File: config.mk
export PLATFORM = asap7
export DESIGN_NAME = modn_stream
export DESIGN_NICKNAME = d
export VERILOG_FILES = /design/src/rtl/modn_pkg.sv /design/src/rtl/modn_step.sv /design/src/rtl/modn_stream.sv
export SDC_FILE = /design/constraint.sdc
export NUM_CORES = 1
export LEC_CHECK = 0
export ABC_CLOCK_PERIOD_IN_PS = 300
export BUFFER_PORTS_ARGS = -buffer_cell BUFx2_ASAP7_75t_R
export CORE_ASPECT_RATIO = 1.4
export CORE_MARGIN = 1
export CORE_UTILIZATION = 50
export CORNER = WC
export CTS_BUF_LIST = BUFx4_ASAP7_75t_R
export CTS_CLUSTER_DIAMETER = 30
export CTS_CLUSTER_SIZE = 40
export DETAILED_ROUTE_END_ITERATION = 10
export HOLD_SLACK_MARGIN = 2.0
export PLACE_DENSITY = 0.76
export SLEW_MARGIN = 40
export SYNTH_ARGS = -nofsm -noshare
export SYNTH_HDL_FRONTEND = slang
export SYNTH_HIERARCHICAL = 1
export SYNTH_MINIMUM_KEEP_SIZE = 0
export SYNTH_SLANG_ARGS = --single-unit
File: constraint.sdc
# times in ps, capacitances in fF
create_clock -name clk -period 300 [get_ports clk]
set_clock_uncertainty 20 [all_clocks]
set_input_delay 15 -clock clk [delete_from_list [all_inputs] [get_ports clk]]
set_output_delay 15 -clock clk [all_outputs]
set_load 2 [all_outputs]
File: src/rtl/modn_pkg.sv
// Shared types and helpers for the bit-serial mod-DIV stream checker.
package modn_pkg;

  typedef enum logic [1:0] {
    IDLE  = 2'd0,
    SHIFT = 2'd1,
    DONE  = 2'd2
  } state_t;

  function automatic int rem_width(input int div);
    return $clog2(div);
  endfunction

  // One MSB-first remainder step: rem' = 2*rem + b, folded back below div.
  function automatic int unsigned step(input int unsigned rem, input logic b,
                                       input int unsigned div);
    int unsigned t;
    t = 2 * rem + {31'd0, b};
    return (t >= div) ? (t - div) : t;
  endfunction

endpackage

File: src/rtl/modn_step.sv
// Combinational remainder update: next = (2*rem + b) folded below DIV by a
// single conditional subtract, which suffices because rem < DIV always.
module modn_step
  import modn_pkg::*;
#(
  parameter  int DIV = 3,
  localparam int RW  = rem_width(DIV)
) (
  input  logic [RW-1:0] rem,
  input  logic          b,
  output logic [RW-1:0] rem_next
);

  localparam logic [RW:0] DIV_V = (RW + 1)'(DIV);

  logic [RW:0] t;

  always_comb begin
    t        = {rem, b};
    rem_next = (t >= DIV_V) ? RW'(t - DIV_V) : t[RW-1:0];
  end

endmodule

File: src/rtl/modn_stream.sv
// Bit-serial divisibility checker with valid/ready on both sides.
// Optional macro MODN_REM_OUT_EN adds the out_rem port carrying the remainder.
module modn_stream
  import modn_pkg::*;
#(
  parameter  int WIDTH = 8,
  parameter  int DIV   = 3,
  localparam int RW    = rem_width(DIV)
) (
  input  logic             clk,
  input  logic             rst,
  input  logic             in_valid,
  output logic             in_ready,
  input  logic [WIDTH-1:0] in_data,
  output logic             out_valid,
  input  logic             out_ready,
  output logic             out_div,
  output state_t           dbg_state
`ifdef MODN_REM_OUT_EN
  ,
  output logic [RW-1:0]    out_rem
`endif
);

  // Handshake: a transfer happens on a rising edge where valid and ready are
  // both high; ready and valid are decoded from state only, never from the
  // opposite side's input, and results hold steady until taken.

  localparam int CW = $clog2(WIDTH + 1);

  if (DIV < 2) begin : g_bad_div
    $error("modn_stream: DIV must be at least 2");
  end

  state_t           state, state_nxt;
  logic [WIDTH-1:0] sr;
  logic [RW-1:0]    rem, rem_nxt;
  logic [CW-1:0]    cnt;

  modn_step #(.DIV(DIV)) u_step (
    .rem      (rem),
    .b        (sr[WIDTH-1]),
    .rem_next (rem_nxt)
  );

  always_ff @(posedge clk) begin
    if (rst) state <= IDLE;
    else     state <= state_nxt;
  end

  always_comb begin
    state_nxt = state;
    case (state)
      IDLE:    if (in_valid)                  state_nxt = SHIFT;
      SHIFT:   if (cnt == CW'(WIDTH - 1))     state_nxt = DONE;
      DONE:    if (out_ready)                 state_nxt = IDLE;
      default:                                state_nxt = IDLE;
    endcase
  end

  always_comb begin
    in_ready  = (state == IDLE);
    out_valid = (state == DONE);
    out_div   = (state == DONE) && (rem == '0);
    dbg_state = state;
`ifdef MODN_REM_OUT_EN
    out_rem   = (state == DONE) ? rem : '0;
`endif
  end

  always_ff @(posedge clk) begin
    if (rst) begin
      sr  <= '0;
      rem <= '0;
      cnt <= '0;
    end else begin
      case (state)
        IDLE: if (in_valid) begin
          sr  <= in_data;
          rem <= '0;
          cnt <= '0;
        end
        SHIFT: begin
          sr  <= sr << 1;
          rem <= rem_nxt;
          cnt <= cnt + 1'b1;
        end
        default: ;
      endcase
    end
  end

endmodule

==> flow_summary.toml, run 1 <==
[status]
status = "complete, but fails checks"
violations = "negative setup slack"

[cts]
cts_root_buf = "BUFx4"
cts_made_buffers = 3
clk_latency_ps = 72
cts_num_sinks = 16
path_clk_slew_ps = 30
cts_buffer_depth = 2
cts_tree = "done"
htree_levels = 1

[detailed_routing]
ant_nets = 0
viasPerCell = 5.442
dr.pass1.iters = 2
avgRoutedWirePerCell_microns = 1.316
drt_iter0_drc = 24
dr_total_vias = 1034
drt-total-wl_microns = 250
drc = 0

[synth]
ys.warnings.count = 33
synth_flop_cell = "DFFHQNx1"
yosys.area.top_type = "DFFHQNx1"
syn_area_per_cell_sq_um = 0.1329
synthArstFlopShare_pct = 0
synth_most_common_cell = "DFFHQNx1"
synth.distinct_cells = 23
ys_ff_latch = 16
ys_seq_area_share_pct = 37.34
syn_nets = 106
post_synth_instance_area_sq_um = 12.50
syn-instance-count = 94
synthTopCellsByCount = "DFFHQNx1 (16), INVx1 (13), OA21x2 (9)"
synth.top_cell.area_share_pct = 37.34
yosys-top-cells-area = "DFFHQNx1 (37%), AOI221x1 (11%), OA21x2 (7.4%)"

[timing]
drv_slew = 0
relSlewSlack_pct = 73.58
hold_violations = 0
fmaxAchievable_ghz = 2.995
post-route-min-period_ps = 333.9
rsz0062_at_grt = "true"
hold_ws_ps = 8.176
worst_slew_pin_slew_ps = 84.54
min_period_over_period_pct = 111.3
worst_slack_ps = -33.91
setup_tns_ps = -315.4
setup_viol = 17

[setup_path]
r2r_cells = 6
critical_path_class = "flop to output pin"
r2r_end = "sr[3]$_SDFFE_PP0P_"
ff2ff_setup_slack_ps = -20
critPathLaunchType = "flop"
end_kind = "output pin"
r2r-start = "dbg_state[0]$_SDFFE_PP0P_"
crit_fanout = 2
cp_data_arrival_time_ps = 299
crit_required_ps = 265

[grt]
first_global_vias = 1029
grtUsageTotal_pct = 6.860
grt_max_degree = 11
grt_overflow = 0
grt_pass1_wl_microns = 413

[power_and_ir_drop]
p_per_area_nw_per_um2 = 6231
power_mw = 0.1110
vdd_drop_max_mv = 2.766
p_leak_nw = 220.9

[placement]
pre_cts_slack_ps = -14.06
placed_area_sq_um = 14.84
port_buffers = 16
placed_cells = 156
hpwl_microns = 155.2
routabilityCongestion = 0.4877

[die]
std_cell_rows = 21
die_area_sq_um = 49.26
start_util_pct = 53.00
die_h_microns = 7.914
die_w_microns = 6.224
core_area_sq_um = 23.58
pin_count = 17

[finish]
area_growth_pct = 42.59
fin_area_sq_um = 17.82
final_cells = 190
finish.utilization_pct = 75.57
diodes = 0
drive_above_1_share_pct = 56.08
nets = 161

[flow_run]
drv_cap = 0

[worst_hold_path]
hold_end = "cnt[3]$_SDFFE_PP0P_"
hold_depth = 5
hp-class = "primary input to flop"
hold_start = "rst"
power by group:
group          switching (mW)  internal, mW
registers             0.00159        0.0529
logic                  0.0116        0.0136
clock network          0.0163        0.0148
total                  0.0295        0.0813
kinds of logic (layout without fill, tap and decap cells):
family | count (synthesis) | count (layout) | synth area share, %
compound gates | 28 | 29 | 29.52
flops | 16 | 16 | 37.34
buf+inv | 23 | 75 | 13.77
simple gates | 27 | 28 | 19.37
layout by cell type, fill, tap and decap left out:
| cell | instances |
|---|---|
| INVx1 | 13 |
| INVx3 | 1 |
| NAND2x1 | 7 |
| INVx5 | 1 |
| OAI21x1 | 2 |
| BUFx2 | 44 |
| BUFx3 | 8 |
| NOR2x1 | 3 |
| INVx2 | 2 |
| NAND2x2 | 2 |
| AOI21x1 | 1 |
| AND2x2 | 4 |
| OA21x2 | 10 |
| AND2x4 | 1 |
| OA211x2 | 1 |
| BUFx4 | 3 |
| AO21x2 | 2 |
| AO32x1 | 5 |
| OR2x2 | 1 |
| OR3x1 | 5 |
| AOI221x1 | 7 |
| AO21x1 | 1 |
| AND3x1 | 5 |
| BUFx6f | 3 |
| DFFHQNx1 | 16 |
worst max-delay path, stage by stage, from the launching register on:
cell and delay, ps:
DFFHQNx1 83, BUFx3 38, INVx3 12, AND2x4 27, AND3x1 37, BUFx3 29
flip-flops by register name, indices dropped and copies added (netlist names):
name and cells:
cnt 4, dbg_state 2, rem 2, sr 8
metal layers:
layer  part of all wire, %  global-route usage [%]  routed length (microns)
M2                      34                   12.82                       85
M6                       0                       0                        0
M5                     4.0                   2.498                       10
M4                     7.6                   2.559                       19
M3                      54                   15.28                      135
M7                       0                       0                        0
layout make-up:
class | count | area, sq um
repair buffers | 55 | 4.345
well taps | 42 | 1.225
inverters | 16 | 0.8019
multi-input cells | 57 | 6.415
clock buffers | 3 | 0.3062
clock inverters | 1 | 0.05832
fillers | 116 | 5.759
flip-flops and latches | 16 | 4.666
how the worst max path moves through the flow:
stage,start,depth (start not counted),end,slack (ps)
final,dbg_state[1]$_SDFFE_PP0P_,5,out_div,-34
after CTS,dbg_state[1]$_SDFFE_PP0P_,5,out_div,-33
after detailed placement,dbg_state[0]$_SDFFE_PP0P_,5,cnt[3]$_SDFFE_PP0P_,-14
after global placement,dbg_state[0]$_SDFFE_PP0P_,5,cnt[3]$_SDFFE_PP0P_,-10
after global routing,dbg_state[1]$_SDFFE_PP0P_,5,out_div,-43
after floorplan,dbg_state[0]$_SDFFE_PP0P_,4,rem[0]$_SDFFE_PP0P_,-22
repair_timing:
action | CTS | global route
pin swaps | 1 | 1
setup endpoints to repair | 12 | 18
hold buffers | 20 | 0
setup buffers | 7 | 1
gates cloned | 1 | 1
hold endpoints to repair | 14 | 0
gates resized for setup | 11 | 2
(Power assumes the default switching activity.)
==> run 2: changes to the inputs <==
--- a/config.mk
+++ b/config.mk
@@ -9,14 +9,13 @@
 export BUFFER_PORTS_ARGS = -buffer_cell BUFx2_ASAP7_75t_R
 export CORE_ASPECT_RATIO = 1.4
 export CORE_MARGIN = 1
-export CORE_UTILIZATION = 50
+export CORE_UTILIZATION = 30
 export CORNER = WC
-export CTS_BUF_LIST = BUFx4_ASAP7_75t_R
+export CTS_BUF_LIST = BUFx16f_ASAP7_75t_R
 export CTS_CLUSTER_DIAMETER = 30
 export CTS_CLUSTER_SIZE = 40
 export DETAILED_ROUTE_END_ITERATION = 10
 export HOLD_SLACK_MARGIN = 2.0
-export PLACE_DENSITY = 0.76
 export SLEW_MARGIN = 40
 export SYNTH_ARGS = -nofsm -noshare
 export SYNTH_HDL_FRONTEND = slang
==> run 2 against run 1 <==
Compared with the run above:
- the flow still finishes with violations (negative setup slack)
- critical path depth unchanged
- clock power increased by 140%
- design area increased by 0.49%
- count of clock-buffer cells in the layout unchanged
- wire length decreased by 6.0%
- global-route usage decreased by 2.6 points
- sequential power increased by 1%
- die area increased by 46%
- combinational power decreased by 6%
==> flow_summary.toml, run 2 (same netlist as run 1, synthesis figures left out) <==
[setup_path]
critical_path_class = "flop to output pin"
crit_fanout = 3
crit_required_ps = 265
cp_data_arrival_time_ps = 276
critPathLaunchType = "flop"
end_kind = "output pin"

[status]
violations = "negative setup slack"
status = "complete, but fails checks"

[finish]
area_growth_pct = 43.29
finish.utilization_pct = 45.48
nets = 148
mostFrequentLayoutCells = "BUFx2 (30), DFFHQNx1 (16), INVx1 (13)"
largest_register = "sr"
fill_cells = 184
layout_commonest_cell = "BUFx2"
diodes = 0
reg_top3 = "sr: 8 flops, cnt: 4 flops"
fin_area_sq_um = 17.90
final_cells = 189
largest_reg_flops = 8
drive_above_1_share_pct = 51.85

[die]
pin_count = 17
std_cell_rows = 27
die_w_microns = 7.454
die_h_microns = 9.636
core_area_sq_um = 39.37
start_util_pct = 31.74
die_area_sq_um = 71.83

[cts]
cts_buffer_depth = 2
cts_num_sinks = 16
cts_tree = "done"
clk_latency_ps = 49
path_clk_slew_ps = 14
htree_levels = 1
cts_root_buf = "BUFx16f"
cts_made_buffers = 3

[timing]
rsz0062_at_grt = "true"
min_period_over_period_pct = 103.7
fmaxAchievable_ghz = 3.215
hold_violations = 0
relSlewSlack_pct = 71.68
post-route-min-period_ps = 311.0
drv_slew = 0
hold_ws_ps = 10.47
worst_slack_ps = -11.03
setup_viol = 10
worst_slew_pin_slew_ps = 90.63

[detailed_routing]
drc = 0
viasPerCell = 5.079
dr_wl_m3_microns = 120
avgRoutedWirePerCell_microns = 1.243
dr_total_vias = 960
top_layer = "M5"
drt_iter0_drc = 46
ant_nets = 0
drt-total-wl_microns = 235
wl_m4_microns = 10
m2Wirelength_microns = 90
dr.pass1.iters = 2

[worst_hold_path]
hp-class = "primary input to flop"

[placement]
hpwl_microns = 171.3
placed_cells = 169
placed_area_sq_um = 15.34
routabilityCongestion = 0.4752
port_buffers = 16
pre_cts_slack_ps = -11.86

[flow_run]
drv_cap = 0

[grt]
grt_pass1_wl_microns = 395
grtUsageTotal_pct = 4.251
first_global_vias = 971
grt_overflow = 0
grt_max_degree = 12

[power_and_ir_drop]
p_leak_nw = 222.8
vdd_drop_max_mv = 4.632
p_per_area_nw_per_um2 = 8622
## run 2: worst paths after layout
path / from / endpoint / slack (ps) / cells after the start
setup / recovery: dbg_state[1]$_SDFFE_PP0P_ / out_div / -11 / 5
hold / removal: rst / rem[1]$_SDFFE_PP0P_ / 10 / 3
setup reg to reg: dbg_state[0]$_SDFFE_PP0P_ / sr[5]$_SDFFE_PP0P_ / -6 / 6
hold reg to reg: sr[7]$_SDFFE_PP0P_ / sr[7]$_SDFFE_PP0P_ / 70 / 1
## run 2: metrics by stage
stage / power, mW / TNS [ps]
final: 0.1544 / -54.65
after global routing: 0.1578 / -136.5
after CTS: 0.1553 / -18.02
after detailed placement: 0.07667 / -72.01
after global placement: 0.07644 / -61.74
after floorplan: 0.07223 / -153.7
## run 2: power breakdown
group / switching (mW) / leakage, nW / total (mW) / internal [mW]
registers: 0.00160 / 43.4 / 0.0553 / 0.0536
clock network: 0.0206 / 21.9 / 0.0753 / 0.0547
logic: 0.0109 / 157 / 0.0238 / 0.0127
## run 2: repair_timing
action	4_1_cts	5_1_grt
hold endpoints to repair	8	0
gates resized for setup	8	4
pin swaps	3	2
cloned	2	0
endpoints found under the setup margin	14	14
hold buffers	8	0
setup buffers	5	1
## run 2: cell type report
type                            instances  area [sq um]  area share, %
Clock buffer                            3        0.9623          5.375
Multi-Input combinational cell         56         6.269          35.02
Inverter                               16        0.7873          4.397
Sequential cell                        16         4.666          26.06
Clock inverter                          1       0.05832         0.3257
Timing Repair Buffer                   43         3.587          20.03
Tap cell                               54         1.575          8.795
## run 2: routing by layer
metal | up-vias | track usage [%]
M3 | 36 | 8.914
M6 | 0 | 0
M7 | - | 0
M1 | 405 | -
M2 | 506 | 8.346
M5 | 0 | 2.552
M4 | 13 | 0.8408
## run 2: critical path: stages (launching register included)
cell and delay (ps):
DFFHQNx1 81, BUFx3 38, INVx2 13, AND2x4 29, AND3x1 36, BUFx3 29
